Note: the PDK is modified. The flow below ran on ASAP7 with modified .lib files, in which the cells' delays, pin capacitances and power were randomly rescaled. The results are therefore not those of the original ASAP7. The other PDK files (.lef, .gds, wire RC) are unchanged.

`src/rtl/tiny_fpga_cfg_ctrl.sv`:
```
// FPGA configuration controller: serializes a host byte stream LSB-first into a
// 1-bit fabric bitstream, checks the stream length and sequences cfg/run modes.
module tiny_fpga_cfg_ctrl #(
    parameter int CFG_BYTES = 8
) (
    input  logic       clk,
    input  logic       rst,
    input  logic       start_cfg,
    input  logic       start_run,
    input  logic       stop,
    input  logic       s_tvalid,
    output logic       s_tready,
    input  logic [7:0] s_tdata,
    input  logic       s_tlast,
    output logic       m_tvalid,
    input  logic       m_tready,
    output logic       m_tdata,
    output logic       m_tlast,
    output logic       cfg,
    output logic       run,
    output logic       done,
    output logic       err
);

    typedef enum logic [2:0] {IDLE, CFG, READY, RUN, ERR} state_t;

    localparam logic [7:0] LAST_IDX = 8'(CFG_BYTES);

    state_t      state, next_state;
    logic [7:0]  shift_reg;
    logic [3:0]  bits_left;
    logic [7:0]  byte_cnt;
    logic        last_byte;
    logic        is_final;
    logic        len_err;
    logic        s_fire;
    logic        m_fire;

    always_comb begin
        is_final = (byte_cnt + 8'd1) == LAST_IDX;
        len_err  = s_tlast != is_final;
        // Refill during the last bit of a byte keeps the output gap-free; no
        // bytes are taken once the full bitstream length has been received.
        s_tready = (state == CFG) && (byte_cnt != LAST_IDX) &&
                   ((bits_left == 4'd0) || ((bits_left == 4'd1) && m_tready));
        m_tvalid = (state == CFG) && (bits_left != 4'd0);
        m_tdata  = shift_reg[0];
        m_tlast  = m_tvalid && last_byte && (bits_left == 4'd1);
        s_fire   = s_tvalid && s_tready;
        m_fire   = m_tvalid && m_tready;
        cfg      = (state == CFG);
        run      = (state == RUN);
        done     = (state == READY) || (state == RUN);
        err      = (state == ERR);
    end

    always_comb begin
        next_state = state;
        case (state)
            IDLE:    if (start_cfg) next_state = CFG;
            CFG: begin
                if (s_fire && len_err)      next_state = ERR;
                else if (m_fire && m_tlast) next_state = READY;
            end
            READY: begin
                if (start_cfg)      next_state = CFG;
                else if (start_run) next_state = RUN;
            end
            RUN:     if (stop) next_state = READY;
            ERR:     if (start_cfg) next_state = CFG;
            default: next_state = IDLE;
        endcase
    end

    always_ff @(posedge clk or posedge rst) begin
        if (rst) state <= IDLE;
        else     state <= next_state;
    end

    // Outside CFG the datapath is held empty, so every CFG entry starts clean.
    always_ff @(posedge clk or posedge rst) begin
        if (rst) begin
            shift_reg <= '0;
            bits_left <= '0;
            byte_cnt  <= '0;
            last_byte <= 1'b0;
        end else if (state != CFG) begin
            shift_reg <= '0;
            bits_left <= '0;
            byte_cnt  <= '0;
            last_byte <= 1'b0;
        end else if (s_fire && !len_err) begin
            shift_reg <= s_tdata;
            bits_left <= 4'd8;
            byte_cnt  <= byte_cnt + 8'd1;
            last_byte <= is_final;
        end else if (m_fire) begin
            shift_reg <= {1'b0, shift_reg[7:1]};
            bits_left <= bits_left - 4'd1;
        end
    end

endmodule

```
`config.mk`:
```
export PLATFORM = asap7
export DESIGN_NAME = tiny_fpga_cfg_ctrl
export DESIGN_NICKNAME = d
export VERILOG_FILES = /design/src/rtl/tiny_fpga_cfg_ctrl.sv
export SDC_FILE = /design/constraint.sdc
export NUM_CORES = 1
export LEC_CHECK = 0
export ABC_AREA = 1
export ABC_CLOCK_PERIOD_IN_PS = 520
export CAP_MARGIN = 20
export CORE_MARGIN = 2
export CORE_UTILIZATION = 35
export CORNER = WC
export CTS_CLUSTER_SIZE = 25
export DETAILED_ROUTE_END_ITERATION = 8
export DONT_BUFFER_PORTS = 1
export GPL_TIMING_DRIVEN = 1
export PLACE_DENSITY = 0.6
export SLEW_MARGIN = 15
export SYNTH_ARGS = -nofsm -noshare
export SYNTH_HDL_FRONTEND = slang
export SYNTH_SLANG_ARGS = --single-unit
export WC_NLDM_LIB_FILES = /design/modified/asap7sc7p5t_AO_RVT_SS_nldm_211120.lib /design/modified/asap7sc7p5t_INVBUF_RVT_SS_nldm_220122.lib /design/modified/asap7sc7p5t_OA_RVT_SS_nldm_211120.lib /design/modified/asap7sc7p5t_SIMPLE_RVT_SS_nldm_211120.lib /design/modified/asap7sc7p5t_SEQ_RVT_SS_nldm_220123.lib
```
`constraint.sdc`:
```
# times in ps, capacitances in fF
create_clock -name clk -period 520 [get_ports clk]
set_clock_uncertainty 5 [all_clocks]
set_input_delay 26 -clock clk [delete_from_list [all_inputs] [get_ports clk]]
set_output_delay 26 -clock clk [all_outputs]
set_load 2 [all_outputs]
```
`asap7_excerpts/config.mk`:
```
# Some lines of asap7/config.mk
# A value set with ?= is a default, which the design's own settings replace.
export DONT_USE_CELLS          = *x1p*_ASAP7* *xp*_ASAP7*
export DONT_USE_CELLS          += SDF* ICG*
export PLACE_DENSITY ?= 0.60
export MIN_ROUTING_LAYER       ?= M2
export MIN_CLK_ROUTING_LAYER   ?= M4
export MAX_ROUTING_LAYER       ?= M7
```
`asap7_excerpts/tech.lef`:
```
# Some lines of asap7/lef/asap7_tech_1x_201209.lef
LAYER M2
  TYPE ROUTING ;
  DIRECTION HORIZONTAL ;
  WIDTH 0.018 ;
  PITCH 0.045 0.036 ;
END M2
LAYER M3
  TYPE ROUTING ;
  DIRECTION VERTICAL ;
  PITCH 0.036 ;
  WIDTH 0.018 ;
END M3
LAYER M4
  TYPE ROUTING ;
  DIRECTION HORIZONTAL ;
  PITCH 0.048 ;
  WIDTH 0.024 ;
END M4
LAYER M5
  TYPE ROUTING ;
  DIRECTION VERTICAL ;
  PITCH 0.048 ;
  WIDTH 0.024 ;
END M5
LAYER M6
  TYPE ROUTING ;
  DIRECTION HORIZONTAL ;
  PITCH 0.064 ;
  WIDTH 0.032 ;
END M6
LAYER M7
  TYPE ROUTING ;
  DIRECTION VERTICAL ;
  PITCH 0.064 ;
  WIDTH 0.032 ;
  TYPE ROUTING ;
  DIRECTION VERTICAL ;
END M7
# Some lines of asap7/lef/asap7sc7p5t_28_R_1x_220121a.lef
SITE asap7sc7p5t
  CLASS CORE ;
  SIZE 0.054 BY 0.270 ;
END asap7sc7p5t
```
`asap7_excerpts/setRC.tcl`:
```
# Some lines of asap7/setRC.tcl
# kohm/um and fF/um, for estimates until the routed wires are extracted.
set_layer_rc -layer M2 -resistance 4.62311E-02 -capacitance 1.84542E-01
set_layer_rc -layer M3 -resistance 3.63251E-02 -capacitance 1.53955E-01
set_layer_rc -layer M4 -resistance 2.03083E-02 -capacitance 1.89434E-01
set_layer_rc -layer M5 -resistance 1.93005E-02 -capacitance 1.71593E-01
set_layer_rc -layer M6 -resistance 1.18619E-02 -capacitance 1.76146E-01
set_layer_rc -layer M7 -resistance 1.25311E-02 -capacitance 1.47030E-01
set_wire_rc -signal -resistance 3.23151E-02 -capacitance 1.73323E-01
set_wire_rc -clock -resistance 5.13971E-02 -capacitance 1.44549E-01
```
`asap7_excerpts/modified/cells.lib`:
```
/* modified .lib (not the original values) */
/* Excerpt of the modified library that the flow read. It holds, for a selection of cell families,
   the type with the most instances after synthesis of the first run. Some cells of the worst setup
   path after layout of the first run are included. Some of that path's arcs have their delay table,
   with only the index points near the path's slews and loads. Where several tables fit an arc's
   edges, the slowest sets its delay; tables that set no delay on this path are left out. Further
   tables are examples, with their first few index points only. All files have the units and
   conditions of the first. Other cells, attributes and tables are omitted. */
/* /design/modified/asap7sc7p5t_AO_RVT_SS_nldm_211120.lib (modified) */
library (asap7sc7p5t_AO_RVT_SS_nldm_211120) {
  delay_model : table_lookup;
  capacitive_load_unit (1,ff);
  leakage_power_unit : "1pW";
  time_unit : "1ps";
  voltage_unit : "1V";
  nom_voltage : 0.63;
  lu_table_template (delay_template_7x7_x1) {
    variable_1 : input_net_transition;
    variable_2 : total_output_net_capacitance;
  }
  cell (AO21x1_ASAP7_75t_R) {
    area : 0.08748;
    leakage_power () {
      value : 2106.15;
    }
    pin (Y) {
      direction : output;
      function : "(A1 * A2) + (B)";
      timing () {
        related_pin : "A1";
        timing_sense : positive_unate;
        timing_type : combinational;
        cell_rise (delay_template_7x7_x1) {
          index_1 ("5, 10, 20");
          index_2 ("0.72, 1.44");
          values ( \
            "25.7569, 31.2378", \
            "27.075, 32.5591", \
            "29.6243, 35.0726" \
          );
        }
      }
    }
    pin (A1) {
      direction : input;
      capacitance : 0.463055;
    }
    pin (A2) {
      direction : input;
      capacitance : 0.475427;
    }
    pin (B) {
      direction : input;
      capacitance : 0.476227;
    }
  }
}
/* /design/modified/asap7sc7p5t_INVBUF_RVT_SS_nldm_220122.lib (modified) */
library (asap7sc7p5t_INVBUF_RVT_SS_nldm_211120) {
  lu_table_template (delay_template_7x7_x1) {
    variable_1 : input_net_transition;
    variable_2 : total_output_net_capacitance;
  }
  power_lut_template (power_template_7x7_x1) {
    variable_1 : input_transition_time;
    variable_2 : total_output_net_capacitance;
  }
  cell (BUFx2_ASAP7_75t_R) {
    area : 0.0729;
    leakage_power () {
      value : 2734.55;
    }
    pin (Y) {
      direction : output;
      function : "A";
    }
    pin (A) {
      direction : input;
      capacitance : 0.53689;
    }
  }
  cell (BUFx6f_ASAP7_75t_R) {
    area : 0.1458;
    pin (Y) {
      direction : output;
      function : "A";
      timing () {
        related_pin : "A";
        timing_sense : positive_unate;
        timing_type : combinational;
        cell_rise (delay_template_7x7_x1) {
          index_1 ("20, 40");
          index_2 ("11.52, 23.04, 46.08");
          values ( \
            "41.6215, 56.103, 84.5936", \
            "49.2152, 63.6864, 92.1484" \
          );
        }
      }
    }
    pin (A) {
      direction : input;
      capacitance : 1.18639;
    }
  }
  cell (INVx1_ASAP7_75t_R) {
    area : 0.04374;
    leakage_power () {
      value : 905.162;
    }
    pin (Y) {
      direction : output;
      function : "!A";
      internal_power () {
        related_pin : "A";
        rise_power (power_template_7x7_x1) {
          index_1 ("5, 10, 20");
          index_2 ("0.72, 1.44, 2.88");
          values ( \
            "0.057527, 0.0584151, 0.0590464", \
            "0.0558826, 0.0571484, 0.0578926", \
            "0.0539983, 0.0548734, 0.055806" \
          );
        }
      }
    }
    pin (A) {
      direction : input;
      capacitance : 0.4688;
    }
  }
  cell (INVx2_ASAP7_75t_R) {
    area : 0.05832;
    pin (Y) {
      direction : output;
      function : "!A";
      timing () {
        related_pin : "A";
        timing_sense : negative_unate;
        timing_type : combinational;
        cell_rise (delay_template_7x7_x1) {
          index_1 ("20, 40, 80, 160");
          index_2 ("1.44, 2.88");
          values ( \
            "12.8427, 17.2559", \
            "17.0024, 23.1782", \
            "22.4612, 31.0172", \
            "29.4011, 41.0459" \
          );
        }
      }
    }
    pin (A) {
      direction : input;
      capacitance : 0.898582;
    }
  }
}
/* /design/modified/asap7sc7p5t_OA_RVT_SS_nldm_211120.lib (modified) */
library (asap7sc7p5t_OA_RVT_SS_nldm_211120) {
  lu_table_template (delay_template_7x7_x1) {
    variable_1 : input_net_transition;
    variable_2 : total_output_net_capacitance;
  }
  power_lut_template (power_template_7x7_x1) {
    variable_1 : input_transition_time;
    variable_2 : total_output_net_capacitance;
  }
  cell (OAI21x1_ASAP7_75t_R) {
    area : 0.11664;
    leakage_power () {
      value : 2501.07;
    }
    pin (Y) {
      direction : output;
      function : "(!A1 * !A2) + (!B)";
      internal_power () {
        related_pin : "B";
        when : "(!A1 * A2)";
        rise_power (power_template_7x7_x1) {
          index_1 ("5, 10, 20");
          index_2 ("0.72, 1.44");
          values ( \
            "0.150982, 0.152871", \
            "0.148298, 0.150183", \
            "0.144679, 0.147218" \
          );
        }
      }
    }
    pin (A1) {
      direction : input;
      capacitance : 0.740333;
    }
    pin (A2) {
      direction : input;
      capacitance : 0.629544;
    }
    pin (B) {
      direction : input;
      capacitance : 0.840643;
    }
  }
  cell (OAI22x1_ASAP7_75t_R) {
    area : 0.1458;
    pin (Y) {
      direction : output;
      function : "(!A1 * !A2) + (!B1 * !B2)";
      timing () {
        related_pin : "A1";
        timing_sense : negative_unate;
        timing_type : combinational;
        when : "(!A2 * B1 * !B2)";
        cell_rise (delay_template_7x7_x1) {
          index_1 ("20, 40");
          index_2 ("0.72, 1.44");
          values ( \
            "16.851, 21.1147", \
            "20.2866, 25.1893" \
          );
        }
      }
    }
    pin (A1) {
      direction : input;
      capacitance : 0.710189;
    }
    pin (A2) {
      direction : input;
      capacitance : 0.809849;
    }
    pin (B1) {
      direction : input;
      capacitance : 0.648125;
    }
    pin (B2) {
      direction : input;
      capacitance : 0.747698;
    }
  }
}
/* /design/modified/asap7sc7p5t_SIMPLE_RVT_SS_nldm_211120.lib (modified) */
library (asap7sc7p5t_SIMPLE_RVT_SS_nldm_211120) {
  lu_table_template (delay_template_7x7_x1) {
    variable_1 : input_net_transition;
    variable_2 : total_output_net_capacitance;
  }
  cell (AND2x2_ASAP7_75t_R) {
    area : 0.08748;
    leakage_power () {
      value : 4900.86;
    }
    pin (Y) {
      direction : output;
      function : "(A * B)";
    }
    pin (A) {
      direction : input;
      capacitance : 0.335622;
    }
    pin (B) {
      direction : input;
      capacitance : 0.367791;
    }
  }
  cell (AND3x1_ASAP7_75t_R) {
    area : 0.08748;
    pin (Y) {
      direction : output;
      function : "(A * B * C)";
      timing () {
        related_pin : "A";
        timing_sense : positive_unate;
        timing_type : combinational;
        cell_rise (delay_template_7x7_x1) {
          index_1 ("10, 20, 40, 80");
          index_2 ("0.72, 1.44");
          values ( \
            "22.1658, 26.0286", \
            "24.014, 27.888", \
            "27.8818, 31.7436", \
            "33.8277, 37.7952" \
          );
        }
      }
    }
    pin (A) {
      direction : input;
      capacitance : 0.411501;
    }
    pin (B) {
      direction : input;
      capacitance : 0.38335;
    }
    pin (C) {
      direction : input;
      capacitance : 0.382757;
    }
  }
  cell (NAND2x1_ASAP7_75t_R) {
    area : 0.08748;
    leakage_power () {
      value : 1427.86;
    }
    pin (Y) {
      direction : output;
      function : "(!A) + (!B)";
      timing () {
        related_pin : "A";
        timing_sense : negative_unate;
        timing_type : combinational;
        cell_rise (delay_template_7x7_x1) {
          index_1 ("5, 10");
          index_2 ("0.72, 1.44, 2.88");
          values ( \
            "17.2097, 22.6666, 33.3506", \
            "19.1, 24.6038, 35.3321" \
          );
        }
      }
    }
    pin (A) {
      direction : input;
      capacitance : 0.961895;
    }
    pin (B) {
      direction : input;
      capacitance : 0.961422;
    }
  }
  cell (NOR2x1_ASAP7_75t_R) {
    area : 0.08748;
    leakage_power () {
      value : 2015.27;
    }
    pin (Y) {
      direction : output;
      function : "(!A * !B)";
      timing () {
        related_pin : "A";
        timing_sense : negative_unate;
        timing_type : combinational;
        cell_rise (delay_template_7x7_x1) {
          index_1 ("5, 10");
          index_2 ("0.72, 1.44");
          values ( \
            "16.3153, 21.7559", \
            "18.2249, 23.7058" \
          );
        }
      }
    }
    pin (A) {
      direction : input;
      capacitance : 1.02482;
    }
    pin (B) {
      direction : input;
      capacitance : 1.04166;
    }
  }
  cell (OR2x2_ASAP7_75t_R) {
    area : 0.08748;
    leakage_power () {
      value : 3131.02;
    }
    pin (Y) {
      direction : output;
      function : "(A) + (B)";
      timing () {
        related_pin : "A";
        timing_sense : positive_unate;
        timing_type : combinational;
        cell_rise (delay_template_7x7_x1) {
          index_1 ("5, 10");
          index_2 ("1.44, 2.88");
          values ( \
            "21.9989, 26.4737", \
            "23.5869, 28.0575" \
          );
        }
      }
    }
    pin (A) {
      direction : input;
      capacitance : 0.397349;
    }
    pin (B) {
      direction : input;
      capacitance : 0.40893;
    }
  }
  cell (TIEHIx1_ASAP7_75t_R) {
    area : 0.04374;
    leakage_power () {
      value : 1.61378;
    }
    pin (H) {
      direction : output;
      function : "1";
    }
  }
  cell (XOR2x2_ASAP7_75t_R) {
    area : 0.16038;
    leakage_power () {
      value : 7175.54;
    }
    pin (Y) {
      direction : output;
      function : "(A * !B) + (!A * B)";
      timing () {
        related_pin : "A";
        timing_sense : negative_unate;
        timing_type : combinational;
        when : "B";
        cell_fall (delay_template_7x7_x1) {
          index_1 ("10, 20");
          index_2 ("1.44, 2.88");
          values ( \
            "33.1356, 36.809", \
            "35.6167, 39.3182" \
          );
        }
      }
    }
    pin (A) {
      direction : input;
      capacitance : 0.89809;
    }
    pin (B) {
      direction : input;
      capacitance : 0.955225;
    }
  }
}
/* /design/modified/asap7sc7p5t_SEQ_RVT_SS_nldm_220123.lib (modified) */
library (asap7sc7p5t_SEQ_RVT_SS_nldm_220123) {
  lu_table_template (delay_template_7x7) {
    variable_1 : input_net_transition;
    variable_2 : total_output_net_capacitance;
  }
  power_lut_template (passive_power_template_7x1) {
    variable_1 : input_transition_time;
  }
  cell (DFFASRHQNx1_ASAP7_75t_R) {
    area : 0.37908;
    leakage_power () {
      value : 9530.45;
    }
    pin (QN) {
      direction : output;
      function : "IQN";
      timing () {
        related_pin : "CLK";
        timing_sense : non_unate;
        timing_type : rising_edge;
        cell_fall (delay_template_7x7) {
          index_1 ("40, 80, 160");
          index_2 ("0.72, 1.44, 2.88");
          values ( \
            "108.558, 119.497, 136.126", \
            "121.446, 132.428, 149.058", \
            "139.792, 150.756, 167.38" \
          );
        }
      }
    }
    pin (CLK) {
      direction : input;
      capacitance : 0.48172;
      internal_power () {
        when : "(!D * !RESETN * !SETN * !QN)";
        rise_power (passive_power_template_7x1) {
          index_1 ("5, 10, 20");
          values ( \
            "0.140097, 0.139059, 0.137416" \
          );
        }
      }
    }
    pin (D) {
      direction : input;
      capacitance : 0.58587;
    }
    pin (RESETN) {
      direction : input;
      capacitance : 0.781468;
    }
    pin (SETN) {
      direction : input;
      capacitance : 1.13932;
    }
    ff (IQN,IQNN) {
      clear : "!SETN";
      clocked_on : "CLK";
      next_state : "!D";
      preset : "!RESETN";
    }
  }
}
```
# results with the modified .lib
### Word-level counts from Yosys, hierarchy flattened

Cells that the tools add are included.

* bits of input ports: 16
* output and inout bits: 8
* ROM bits: 0
* flip-flop bits (word level): 24
* word-level logic and storage cells: 58
* memory bits (writable): 0
* memories kept: 0
* latch bits: 0

* $lt $le $gt $ge: 0
* equality and inequality tests: 13
* bitwise gates (word level): 0
* reductions and logical operators: 21
* muxes and demuxes: 17
* div/mod/pow operators: 0
* multiply operators: 0
* add/subtract/negate cells: 2
* shifts and indexed selects: 0

Operators by type and width (count)
* $mux 8: 5
* $mux 3: 6
* $mux 4: 3
* $pmux 3 s4: 1
* $logic_and 1x1->1: 11
* $add 8x1->8 const B: 1
* $eq 8x4->1 const B: 1
* $ne 8x4->1 const B: 1
* $eq 3x2->1 const B: 2
* $ne 3x1->1 const B: 2
* $eq 4x1->1 const B: 1
* $logic_not 4->1: 1
* $reduce_and 4->1: 1
* $reduce_bool 4->1: 1
* $sub 4x1->4 const B: 1
* $eq 3x1->1 const B: 1
* $eq 3x3->1 const B: 1
* $logic_not 3->1: 1
* $ne 3x3->1 const B: 1
* $reduce_bool 3->1: 1
* $logic_or 1x1->1: 2
* $mux 1: 2
* $ne 2x1->1 const B: 1
* $ne 2x2->1 const B: 1
* 4 further kinds: 4

### Logic depth before layout (Yosys ltp)

Gate-level depths: netlist of the first run.

* depth after elaboration: 8
* depth in mapped cells: 12
* depth with buffers taken out: 11

### Least setup slack after synthesis of the first run

Ideal clock, no wire load.

* kind: register to register
* from: register byte_cnt[0]
* to: register byte_cnt[0]
* stages on the path, launching flop included: 13
* data arrival time: 425.5 ps
* buffers on the path: 3
* setup time: 39.1 ps
* data required time: 475.9 ps
* path slack: 50.4 ps
* clock period less this slack: 469.6 ps
* cells stage by stage: DFFASRHQNx1 > INVx2 > AND3x1 > BUFx6f > AND2x4 > XOR2x1 > AND3x2 > AND2x2 > OAI21x1 > BUFx6f > NAND2x1 > AND3x1 > BUFx3

* longest elaborated chain between the ends: 6
* elaborated cells between the ends (all ways): 12
* classes of those cells: add/sub (1); eq/ne (3); mux (2); reduce/logical (6)

RTL lines
* from (decl): line 32 `logic [7:0] byte_cnt;`
* from (signal assigned): line 95 `byte_cnt <= byte_cnt + 8'd1;`
* $add 8x1->8 or $ne 8x4->1 (tied branches): line 40, 95, 44
* $eq 8x4->1 or $logic_and 1x1->1 (tied branches): line 40, 44
* $ne 1x1->1 or $logic_and 1x1->1 (tied branches): line 41, 44
* $logic_not 1->1 or $logic_and 1x1->1 (tied branches): line 92, 49
* $logic_and 1x1->1: line 92 `end else if (s_fire && !len_err) begin`
* $reduce_bool 2->1 (no source line)

Parallel ways exist; a longest one is shown, timed or not. The select of a mux whose other input is x is not followed.
A chain may end at the register's enable or synchronous reset.

### Worst setup path in the final report of the first run

* from: register byte_cnt[0]
* to: register shift_reg[7]

* longest elaborated chain between the ends: 7
* elaborated cells between the ends (all ways): 12
* classes of those cells: add/sub (1); eq/ne (3); mux (2); reduce/logical (6)

RTL lines
* $add 8x1->8 or $ne 8x4->1 (tied branches): line 40, 44
* $eq 8x4->1 or $logic_and 1x1->1 (tied branches): line 40, 44
* $ne 1x1->1 or $logic_and 1x1->1 (tied branches): line 41, 44
* $logic_not 1->1 or $logic_and 1x1->1 (tied branches): line 92, 49
* $logic_and 1x1->1 *: line 92
* $mux 8: line 92
* $mux 8: line 87 `end else if (state != CFG) begin`
* to (signal assigned): line 93 `shift_reg <= s_tdata;`
* to (signal assigned): line 98 `shift_reg <= {1'b0, shift_reg[7:1]};`
* to (decl): line 30 `logic [7:0] shift_reg;`

Mark *: on every way between the ends. The rest lies on a longest branch, timed or not.

### Cells and area after synthesis of the first run, for the excerpt's cell types

Instances and area
* INVx1: count 56, total area 2.449 um^2
* DFFASRHQNx1: count 24, total area 9.098 um^2
* OAI21x1: count 22, total area 2.566 um^2
* AND2x2: count 22, total area 1.925 um^2
* AND3x1: count 20, total area 1.750 um^2
* NAND2x1: count 12, total area 1.050 um^2
* BUFx2: count 9, total area 0.656 um^2
* OR2x2: count 7, total area 0.612 um^2
* XOR2x2: count 6, total area 0.962 um^2
* OAI22x1: count 4, total area 0.583 um^2
* AO21x1: count 4, total area 0.350 um^2
* NOR2x1: count 3, total area 0.262 um^2
* BUFx6f: count 2, total area 0.292 um^2
* INVx2: count 1, total area 0.058 um^2
* TIEHIx1: count 1, total area 0.044 um^2
* other types (11): count 28, total area 3.033 um^2
* all cells: count 221, total area 25.690 um^2

### Cell delays on the worst setup path of the routed design of the first run

With extracted wires. A load is pins plus wire; the timer also models wire resistance, so a delay can differ from the table's value at that load.

* kind: register to register
* clock arrival at the launching flip-flop: 85.9 ps

Arcs
* DFFASRHQNx1: timing arc CLK to QN, edge in and out rise to fall, input wire delay 0.0 ps, input slew 76.4 ps, load 2.03 fF, arc delay 138.0 ps, output arrival 223.9 ps
* INVx2: timing arc A to Y, edge in and out fall to rise, input wire delay 0.1 ps, input slew 60.7 ps, load 2.00 fF, arc delay 22.7 ps, output arrival 246.7 ps
* AND2x2: timing arc A to Y, edge in and out rise to rise, input wire delay 0.0 ps, input slew 27.4 ps, load 2.07 fF, arc delay 24.1 ps, output arrival 270.8 ps
* AND3x1: timing arc A to Y, edge in and out rise to rise, input wire delay 0.1 ps, input slew 15.2 ps, load 0.87 fF, arc delay 23.9 ps, output arrival 294.9 ps
* XOR2x2: timing arc A to Y, edge in and out rise to fall, input wire delay 0.1 ps, input slew 14.5 ps, load 2.11 fF, arc delay 35.9 ps, output arrival 330.8 ps
* AND3x2: timing arc C to Y, edge in and out fall to fall, input wire delay 0.2 ps, input slew 18.4 ps, load 2.91 fF, arc delay 23.4 ps, output arrival 354.5 ps
* AND2x2: timing arc B to Y, edge in and out fall to fall, input wire delay 0.1 ps, input slew 14.0 ps, load 0.73 fF, arc delay 19.3 ps, output arrival 373.9 ps
* OAI21x1: timing arc A2 to Y, edge in and out fall to rise, input wire delay 0.1 ps, input slew 7.9 ps, load 2.40 fF, arc delay 23.3 ps, output arrival 397.2 ps
* BUFx6f: timing arc A to Y, edge in and out rise to rise, input wire delay 0.2 ps, input slew 40.0 ps, load 20.09 fF, arc delay 55.1 ps, output arrival 452.5 ps
* AND3x1: timing arc A to Y, edge in and out rise to rise, input wire delay 4.4 ps, input slew 69.5 ps, load 0.50 fF, arc delay 31.0 ps, output arrival 488.0 ps
* INVx1: timing arc A to Y, edge in and out rise to fall, input wire delay 0.0 ps, input slew 12.9 ps, load 1.91 fF, arc delay 15.0 ps, output arrival 503.0 ps
* OAI22x1: timing arc A1 to Y, edge in and out fall to rise, input wire delay 0.2 ps, input slew 20.6 ps, load 0.73 fF, arc delay 17.0 ps, output arrival 520.1 ps
* BUFx2: timing arc A to Y, edge in and out rise to rise, input wire delay 0.1 ps, input slew 34.7 ps, load 0.73 fF, arc delay 36.8 ps, output arrival 557.0 ps

* data arrival time: 557.0 ps
* data required time: 575.7 ps
* path slack: 18.6 ps

# results with the modified .lib
==> summary.md, run 1 <==
Entering global routing, the biggest net connects 30 pins. Number of input and output port buffers inserted: 0. The post-route netlist has 36.4% of its cells at a drive strength greater than 1. The most common cell after layout, fill and taps aside was BUFx2. The tools report the total clock buffers created by CTS as 3. Measured on the finished design, the core utilization comes to 45.1%. The mapped netlist covers 25.7 µm². The most critical setup path has its startpoint at byte_cnt[0]. Part of the cycle the worst path needs: 96.4%. The tools report the routability congestion estimate as 0.551. The run gives 641 nW as the leakage dissipation. From bottom edge to top edge, the die measures 12.6 µm. The floorplan core area is 71.0 µm², and the required time of the critical path is 576 ps.

The count of instances resized after the clock tree is built was 0; the maximum fanout along the worst path was 29. The area fraction in and, or, nand and nor cells after synthesis is 28.1%. Destination of the worst register-to-register timing path: shift_reg[7].

The mean routed wirelength per cell came out at 1.42 µm. After technology mapping, the gate count stands at 221. The total negative slack for setup checks came out at 0 ps. Summing the areas of all compound-gate instances in the mapped netlist gives 16.7% of the synthesized area.

The run gives 0 as the total grt overflow. The number of antenna diodes in the final layout is 0. The post-route total power was 0.000139 W. Once detailed placement completed, the half-perimeter wirelength came to 353 µm.

The tools report the number of sinks on the clock net as 24. The root buffer cell was BUFx2. The later pin in the worst-skew pair is clocked with a latency of 86 ps. Number of rows created at floorplan: 31. The critical path goes through INVx2, AND2x2, AND3x1, XOR2x2, AND3x2, AND2x2, OAI21x1, BUFx6f, AND3x1, INVx1, OAI22x1, BUFx2. The power density normalized to cell area was 4340 nW/µm². Among all stages on the critical path, the largest delay is contributed by DFFASRHQNx1.

STA classifies the critical path endpoint as a flip-flop. The violation count after the first detailed-routing iteration is 41, and the count of pins on the block boundary is 24. The xor/xnor cell area share of the yosys netlist came out at 5.05%. The startpoint identified for the worst register-to-register timing path is byte_cnt[0]. The run gives 1887 as the via count of the first global-routing pass. From left edge to right edge, the die measures 12.6 µm. VDD sags by at most 1.47 mV. The final count of pins violating max slew was 0; the number of remaining DRC errors was 0.

The average footprint of a synthesized cell was 0.116 µm². Leaving out fill and tap cells, the most frequent cells in the layout are BUFx2, INVx1, DFFASRHQNx1, TIEHIx1. The commonest register cell after synthesis is DFFASRHQNx1.

The tools report the hold path startpoint as s_tlast. At the end of the flow, the number of nets in the layout was 312. For the starting utilization of the core area, the log shows 36.2%. For the H-tree depth, the log shows 1. The type of the worst setup path is reg2reg. The share of the yosys chip area belonging to registers came out at 35.4%. The tools report the number of warnings issued by yosys as 1. The post-synthesis cell type count is 26. The die covers 158 µm². The detailed-router iteration count before antenna repair was 3. The maximum clock path buffer count was 2; the remaining number of nets flagged by the antenna check after routing was 0.

The worst pin sits at a relative slew slack of 61.1%. The first global-routing pass estimated 872 µm of wire. The smallest clock period supported by the final layout is computed as 501 ps. Setup violations remaining at the end of the flow were counted as 0. The tool flagged a number of max-cap violations equal to 0.

The actual slew at the worst max-slew pin was 124 ps. The worst setup path is launched from a flip-flop. After clock tree synthesis, the clock-pin slew on the worst setup and hold paths is 76 ps. Measured in cells, the most critical reg-to-reg path has a length of 12. The number of hold violations in the final report was 0.

TritonCTS built the clock tree. The tightest min-delay check is of the in2reg type. Static timing analysis puts the maximum clock frequency at 1990 MHz. The detailed router placed 1981 vias in this run. The worst path arrival time was 557 ps. The flow ran to the end, and the final reports show no timing, DRC or antenna violations. Critical path endpoint: shift_reg[7]. Of the total synthesized cell area, the portion taken by full adders, half adders and majority gates is 0%.

Setup repair after global routing left no endpoint under its margin. Of all flip-flops after synthesis, the portion carrying an async set or reset was 100%. For this run, the slowest stage of the critical path takes 138 ps. The combinational family with the most area after synthesis is simple AND/OR/NAND/NOR gates.

Relative to the synthesized area, the layout overhead comes to 24.7%. The overall track demand over capacity in global routing was 3.99%; the number of vias per cell was 5.56. Counting flops and latches in the post-synthesis netlist gives 24. The setup check on the worst reg-to-reg path leaves a slack of 19 ps. Total wire length: 507 µm.
[layer usage]
metal | global-route usage (%) | wire [µm] | vias to the layer above | part of all wire, %
M4 | 1.30 | 36 | 10 | 7.1
M1 | - | - | 802 | -
M2 | 8.93 | 206 | 1095 | 41
M7 | 0 | 0 | - | 0
M6 | 0 | 0 | 0 | 0
M5 | 0.880 | 11 | 0 | 2.2
M3 | 8.12 | 252 | 74 | 50
[worst max-delay path: cells and delay by family, from the launching register on]
family,cells,cell delay (ps)
DFF,1,138
buffers and inverters,4,130
and+or+nand+nor,5,122
xor gates and xnor gates,1,36
AOI/OAI and AO/OA,2,40
[kinds of logic after synthesis]
kind of cell | Yosys count
xor gates and xnor gates | 8
DFF | 24
AOI/OAI and AO/OA | 37
buffers and inverters | 71
other | 1
and+or+nand+nor | 80
[per-stage QoR]
step	hold slack, ps	instance area (µm²)	cells	setup slack [ps]
2_1_floorplan	18.1	26.7	244	50.4
3_3_place_gp	22.6	27.9	300	41.7
5_1_grt	3.31	32.0	356	1.56
6_report	3.97	32.0	356	18.6
3_5_place_dp	22.0	27.9	300	37.5
4_1_cts	2.54	31.9	354	13.0
[timing repair]
action / 4_1_cts / 5_1_grt
setup buffers: 0 / 2
endpoints found under the hold margin: 34 / 0
hold buffers: 51 / 0
setup endpoints to repair: 0 / 1
[synth_stat cells, drive strengths merged, types with 2 or more instances]
library cell	count	share of area (%)
OA21	3	1.2
OR3	3	1.0
BUF	14	4.7
NAND2	12	4.1
XOR2	7	4.4
OR2	7	2.4
INV	57	9.8
OAI22	4	2.3
AO21	4	1.4
AOI21	2	0.91
DFFASRHQN	24	35
AND4	11	4.4
AND2	23	8.1
NOR2	3	1.0
OAI21	22	10
AND3	21	7.2
[cell type report]
class / instances / area, µm²
clock buffers: 3 / 0.219
fillers: 401 / 38.9
inverters: 57 / 2.51
multi-input cells: 125 / 12.8
flip-flops and latches: 24 / 9.10
well taps: 62 / 1.81
tie cells: 24 / 1.05
repair buffers: 61 / 4.52
[report_power, final]
part	internal [W]	total [W]	switching [W]
Combinational	0.0000363	0.0000927	0.0000559
Sequential	0.0000238	0.0000293	0.00000534
Clock	0.00000333	0.0000170	0.0000136
[worst min-delay path by stage]
stage                         to  slack (ps)  cells after the start
floorplan           shift_reg[7]          18                      2
global placement    shift_reg[7]          23                      2
detailed placement  shift_reg[7]          22                      2
CTS                  byte_cnt[2]           3                      6
global route         byte_cnt[2]           3                      6
finish               byte_cnt[2]           4                      6
Power figures use the tool's default switching activity.
==> inputs of run 2 (changes only) <==
--- a/config.mk
+++ b/config.mk
@@ -7,15 +7,15 @@
 export LEC_CHECK = 0
 export ABC_AREA = 1
 export ABC_CLOCK_PERIOD_IN_PS = 520
-export CAP_MARGIN = 20
+export CAP_MARGIN = 15
 export CORE_MARGIN = 2
-export CORE_UTILIZATION = 35
+export CORE_UTILIZATION = 30
 export CORNER = WC
 export CTS_CLUSTER_SIZE = 25
 export DETAILED_ROUTE_END_ITERATION = 8
 export DONT_BUFFER_PORTS = 1
 export GPL_TIMING_DRIVEN = 1
-export PLACE_DENSITY = 0.6
+export PLACE_DENSITY = 0.55
 export SLEW_MARGIN = 15
 export SYNTH_ARGS = -nofsm -noshare
 export SYNTH_HDL_FRONTEND = slang
==> constraint.sdc (replaced) <==
# times in ps, capacitances in fF
create_clock -name clk -period 520 [get_ports clk]
set_clock_uncertainty 5 [all_clocks]
set_input_delay 104 -clock clk [delete_from_list [all_inputs] [get_ports clk]]
set_output_delay 104 -clock clk [all_outputs]
set_load 2 [all_outputs]
# results with the modified .lib
==> summary.md, run 2 (synthesis results as in run 1) <==
The height of the die was 13.3 µm (+5.5%); the total wire length was 459 µm (-9.5%). Setup repair after global routing left no endpoint under its margin. The worst path buffer plus inverter count was 2 (-2). The mean routed wirelength per cell is 1.47 µm (+3.0%).

The number of rows created at floorplan came out at 33 (+6.5%). The final net count came out at 265 (-15%). The maximum single-stage delay on the critical path is 142 ps (+4 ps). The root buffer cell is BUFx2.

The run gives 574 ps (-2 ps) as the required time of the critical path. Number of endpoints failing setup at the final stage: 0 (unchanged). Leakage dissipation: 561 nW (-12%). Remaining number of nets flagged by the antenna check after routing: 0 (unchanged). The kind of end point of the critical path was a flip-flop. The critical path in this run is classified as reg2reg. The placed instance count is 304 (+1.3%), and the worst path arrival time is 548 ps (-9 ps). The fmax was 2020 MHz (+1.5%); the source-to-sink clock delay at the later pin of the worst-skew pair was 89 ps (+3 ps). The number of vias per cell is 5.44 (-2.2%). The run finished with clean final reports. The largest net degree at the start of global routing was 25 (-17%).

The via count of the first global-routing pass was 1600 (-15%); the final standard cell utilization of the core was 35.1% (-10 points). The detailed-router iteration count before antenna repair is 2 (-1), and the starting utilization of the core area is 31.4% (-4.8 points). The total M3 wirelength after detailed routing is 205 µm (-19%). The library cell used most frequently in the layout, excluding fill and tap cells, is INVx1. The actual slew at the worst max-slew pin was 207 ps (+82.7 ps). The wire length of the first global-routing pass was 753 µm (-14%); the combined flip-flop and latch cell area was 9.10 µm² (unchanged). The library cells used most frequently in the layout, excluding fill and tap cells, are INVx1, DFFASRHQNx1, TIEHIx1, AND2x2, OAI21x1.

Clock slew at the register clock pins of the worst setup and hold paths: 82 ps (+5 ps). Maximum clock path buffer count: 2 (unchanged). The floorplan core area is 81.8 µm² (+15%). The filler-free cell count of the finished design was 313 (-12%); the count of pins on the block boundary was 24 (unchanged). The part of the cycle the worst path needs came out at 95.0% (-1.4 points). The logs give 176 µm² (+11%) for the total die area and 40 µm (+11%) for the total M4 wirelength after detailed routing. The tools report the worst hold margin as 8.23 ps (+4.26 ps).

Number of sinks on the clock net: 24 (unchanged). The dominant delay contributor by cell family on the critical path is simple AND/OR/NAND/NOR gates. The max-capacitance violation count was 0 (unchanged). The number of input and output port buffers inserted came out at 0 (unchanged). The worst setup path is launched from a flip-flop. Number of hold violations in the final report: 0 (unchanged).

The final count of pins violating max slew was 0 (unchanged). TritonCTS built the clock tree. The maximum fanout along the worst path was 18 (-38%); the worst voltage drop across the vdd grid was 1.48 mV (+0.66%). The final critical delay including setup and external delays is 494 ps (-7.24 ps).

Number of inserted diodes: 0 (unchanged). Highest-delay cell along the critical path: DFFASRHQNx1. The detailed placement HPWL was 362 µm (+2.6%). The layout overhead on the synthesized area was 11.7%. The logs give 0.524 (-4.9%) for the routability congestion estimate and 3.20% (-0.79 points) for the overall track demand over capacity in global routing. The H-tree depth came out at 1 (unchanged). The tools report the number of inserted filler cells in the final layout as 411 (+2.5%). Relative slew slack: 35.3% (-26 points). The total negative slack for setup checks is 0 ps (unchanged). Via count: 1703 (-14%).

The violation count after the first detailed-routing iteration was 60 (+46%); the number of remaining DRC errors was 0 (unchanged). The tools report the total grt overflow as 0 (unchanged). The power density normalized to cell area was 4470 nW/µm² (+3.1%). Horizontal die dimension: 13.3 µm (+5.5%). The signal on the critical path passes through INVx2, AND3x1, AND2x4, XOR2x1, AND3x2, AND2x2, OAI21x1, BUFx3, OR2x2, AND2x2, OAI21x1.

The layout cell share with drive strength beyond 1 came out at 24.3% (-12 points). The min-delay analysis places its worst path in the category in2reg. The total routed wire length on the M2 layer was 202 µm (-1.9%).

The total clock buffers created by CTS came out at 3 (unchanged). The post-route total power is 0.000128 W (-7.6%), and the multi-input combinational cell area is 12.8 µm² (unchanged).
-- run 2: through the flow --
step / setup WS [ps] / instance area, µm²
5_1_grt: 3.63 / 28.7
3_3_place_gp: 36.3 / 28.0
2_1_floorplan: 50.4 / 26.7
3_5_place_dp: 34.7 / 28.0
4_1_cts: 0.660 / 28.5
6_report: 25.9 / 28.7
-- run 2: final timing paths --
path / cells after the start / slack (ps) / endpoint / from
max in group asynchronous: 2 / 416 / byte_cnt[0] / rst
max reg2reg: 11 / 26 / shift_reg[6] / byte_cnt[0]
min in group asynchronous: 2 / 35 / last_byte / rst
min reg2reg: 1 / 79 / shift_reg[7] / shift_reg[7]
max: 11 / 26 / shift_reg[6] / byte_cnt[0]
min: 4 / 8 / state[0] / start_cfg
-- run 2: repair_timing --
action                                  CTS  global route
hold endpoints to repair                  2             2
endpoints found under the setup margin    2             2
hold buffers                              3             2
resized for setup                         0             1
setup buffers                             1             0
-- run 2: power breakdown --
part	total (W)	switching, W	internal, W
combinational	0.0000825	0.0000525	0.0000295
sequential	0.0000286	0.00000465	0.0000238
clock	0.0000173	0.0000140	0.00000333
-- run 2: layout make-up --
type,count,share of cell area (%)
clock buffer,3,0.762
inverter,57,8.74
multi-input combinational,125,44.7
sequential,24,31.7
tap,66,6.71
tie,24,3.66
timing repair buffer,14,3.71
-- run 2: worst reg2reg max path, stage by stage (launching register included) --
cell	delay, ps
DFFASRHQNx1	142
INVx2	24
AND3x1	45
AND2x4	25
XOR2x1	24
AND3x2	35
AND2x2	20
OAI21x1	15
BUFx3	58
OR2x2	41
AND2x2	19
OAI21x1	14
-- run 2: routing by layer --
layer | part of all wire, % | GRT usage (%) | vias to the layer above
M1 | - | - | 706
M2 | 44 | 7.19 | 930
M3 | 45 | 5.79 | 54
M4 | 8.7 | 1.85 | 13
M5 | 2.2 | 0.866 | 0
M6 | 0 | 0 | 0
M7 | 0 | 0 | -
==> inputs of run 3 (changes only) <==
--- a/config.mk
+++ b/config.mk
@@ -15,7 +15,7 @@
 export DETAILED_ROUTE_END_ITERATION = 8
 export DONT_BUFFER_PORTS = 1
 export GPL_TIMING_DRIVEN = 1
-export PLACE_DENSITY = 0.55
+export PLACE_DENSITY = 0.56
 export SLEW_MARGIN = 15
 export SYNTH_ARGS = -nofsm -noshare
 export SYNTH_HDL_FRONTEND = slang
# results with the modified .lib
==> summary.md, run 3 (synthesis results as in run 1) <==
The run finished with clean final reports. Sequential power share: 21.6% (-0.7 points). The root buffer cell was BUFx2. Total M3 wirelength after detailed routing: 222 µm (+8.3%).

The run gives 1.94% (+0.089 points) as the M4 track utilization from global routing. The number of input and output port buffers inserted was 0 (unchanged); the number of remaining DRC errors was 0 (unchanged). The run gives 0.0000589 W (+3.8%) as the internal power contribution. For the fmax, the log shows 2010 MHz (-0.46%). In the layout the commonest cells are INVx1, DFFASRHQNx1, TIEHIx1, AND2x2, OAI21x1. The relative slew slack was 36.5% (+1.2 points). The run gives 9.10 µm² (unchanged) as the combined flip-flop and latch cell area. The tools report the total wire length as 473 µm (+3.1%). The logs give 31.8 ps (-2.87 ps) for the setup slack after placement and 1 (unchanged) for the H-tree depth. The signal on the critical path passes through INVx1, AND3x1, BUFx3, AND4x1.

The number of vias per cell was 5.51 (+1.2%). The logs give 63.0% (-1.2 points) for the combinational share of power and 1.20 mV (-19%) for the worst voltage drop across the vdd grid. For the power share of the clock group, the log shows 15.4% (+1.9 points). The mean routed wirelength per cell was 1.50 µm (+2.4%).

The maximum fanout along the worst path was 19 (+1); the final critical delay including setup and external delays was 496 ps (+2.30 ps). The total grt overflow came out at 0 (unchanged). The floorplan core area was 81.8 µm² (unchanged).

The logs give 52 µm (+30%) for the total M4 wirelength after detailed routing and 6.42% (+0.63 points) for the global-route M3 utilization. Leakage dissipation: 566 nW (+0.86%). The logs give 31.4% (unchanged) for the starting utilization of the core area and 24 (unchanged) for the count of pins on the block boundary.

For the final net count, the log shows 266 (+0.38%). The run gives 91 ps (+2 ps) as the source-to-sink clock delay at the later pin of the worst-skew pair. The logs give 60 (unchanged) for the violation count after the first detailed-routing iteration and 444 (+8.0%) for the number of inserted filler cells in the final layout. The number of hold violations in the final report came out at 0 (unchanged). The maximum clock path buffer count was 2 (unchanged).

The overall track demand over capacity in global routing came out at 3.30% (+0.10 points). Actual slew at the worst max-slew pin: 203 ps (-3.80 ps). Setup repair after global routing left no endpoint under its margin. The tools report the required time of the critical path as 411 ps (-163 ps).

The logs give 7.22% (+0.034 points) for the fraction of M2 tracks used by global routing and 1625 (+1.6%) for the via count of the first global-routing pass. The total die area is 176 µm² (unchanged), and the smallest setup slack after layout is 23.6 ps (-2.30 ps). The power density normalized to cell area works out to 4590 nW/µm² (+2.7%).

The logs give 791 µm (+5.0%) for the wire length of the first global-routing pass and 189 µm (-6.4%) for the total routed wire length on the M2 layer. Type of the worst min-delay path: in2reg. Maximum single-stage delay on the critical path: 128 ps (-14 ps). From synthesis to final layout, the design area changed by 12.4%.

The critical path in this run is classified as reg2out. The detailed placement HPWL is 355 µm (-2.0%), and the number of rows created at floorplan is 33 (unchanged). The clock slew at the register clock pins of the worst setup and hold paths came out at 84 ps (+3 ps).

The switching part of the total works out to 55.2% (-0.19 points). The tools report the kind of end point of the critical path as a primary output. The worst setup path is launched from a flip-flop.

Part of the cycle the worst path needs: 95.5% (+0.44 points). For the worst path arrival time, the log shows 387 ps (-160 ps). For the number of sinks on the clock net, the log shows 24 (unchanged).

The dominant delay contributor by cell family on the critical path was flip-flops. The power spent charging and discharging nets was 0.0000733 W (+3.0%); the number of inserted diodes was 0 (unchanged). The most common cell after layout, fill and taps aside is INVx1. The detailed-router iteration count before antenna repair is 3 (+1), and the routability congestion estimate is 0.542 (+3.5%). TritonCTS built the clock tree. The horizontal die dimension works out to 13.3 µm (unchanged). The remaining number of nets flagged by the antenna check after routing was 0 (unchanged). The max-capacitance violation count was 0 (unchanged); the total clock buffers created by CTS was 3 (unchanged). The run gives 0 ps (unchanged) as the total negative slack for setup checks.

The height of the die was 13.3 µm (unchanged); the final count of pins violating max slew was 0 (unchanged). The worst path buffer plus inverter count is 2 (unchanged), and the post-route total power is 0.000133 W (+3.4%). For this design, the slowest cell found on the critical path is DFFASRHQNx1.

The largest net degree at the start of global routing came out at 25 (unchanged). Number of endpoints failing setup at the final stage: 0 (unchanged). The layout cell share with drive strength beyond 1 is 24.9% (+0.61 points), and the multi-input combinational cell area is 12.8 µm² (unchanged). The via count was 1735 (+1.9%). The layer with the highest usage after global routing is M2.
[run 3: cell types whose count changed in the layout (fill, tap and decap cells not counted), sizes merged]
cell  before  now
BUF       17   19
[run 3: final cells by class]
cell class / instances / share of cell area [%]
clock buffer: 4 / 1.16
timing repair buffer: 15 / 3.94
sequential: 24 / 31.5
multi-input combinational: 125 / 44.4
inverter: 57 / 8.68
tie: 24 / 3.63
tap: 66 / 6.66
[run 3: final timing paths]
check                      depth (start not counted)          from  slack (ps)            to
setup / recovery                                   4      state[0]          24       m_tlast
hold / removal                                     2      m_tready           5  bits_left[0]
setup reg to reg                                  11   byte_cnt[0]          28   byte_cnt[5]
hold reg to reg                                    1  shift_reg[7]          79  shift_reg[7]
max in group asynchronous                          2           rst         423   byte_cnt[1]
min in group asynchronous                          2           rst          30  bits_left[0]
[run 3: metal layers]
layer | up-vias | part of all wire, %
M7 | - | 0
M6 | 0 | 0
M5 | 0 | 1.7
M4 | 9 | 11
M3 | 78 | 47
M2 | 939 | 40
M1 | 709 | -
[run 3: stage by stage]
| step | std cells | hold WS [ps] | util (%) | cell area (µm²) |
|---|---|---|---|---|
| after floorplan | 244 | 78.3 | - | 26.7 |
| after global placement | 304 | 82.7 | 34.3 | 28.0 |
| after detailed placement | 304 | 82.7 | 34.3 | 28.0 |
| after CTS | 313 | 0.322 | 35.1 | 28.7 |
| after global routing | 315 | 1.10 | 35.3 | 28.9 |
| final | 315 | 5.17 | 35.3 | 28.9 |
[run 3: worst register-to-register path, stage by stage (launching register included)]
cell and delay, ps:
DFFASRHQNx1 141, INVx2 23, AND2x2 24, AND3x1 24, XOR2x2 37, AND3x2 24, AND2x2 19, OAI21x1 21
BUFx3 60, AND2x2 33, INVx1 26, OAI22x1 23
[run 3: what timing repair did]
| action | CTS | global route |
|---|---|---|
| gates resized for setup | 1 | 0 |
| setup buffers | 1 | 1 |
| endpoints found under the hold margin | 3 | 1 |
| setup endpoints to repair | 2 | 1 |
| hold buffers | 4 | 1 |
[run 3: power by group through the flow]
stage	logic, W	registers (W)	clock network (W)
detailed placement	0.0000818	0.0000300	0
global placement	0.0000814	0.0000299	0
CTS	0.0000841	0.0000289	0.0000206
floorplan	0.0000746	0.0000291	0
finish	0.0000836	0.0000287	0.0000204
global route	0.0000904	0.0000294	0.0000216
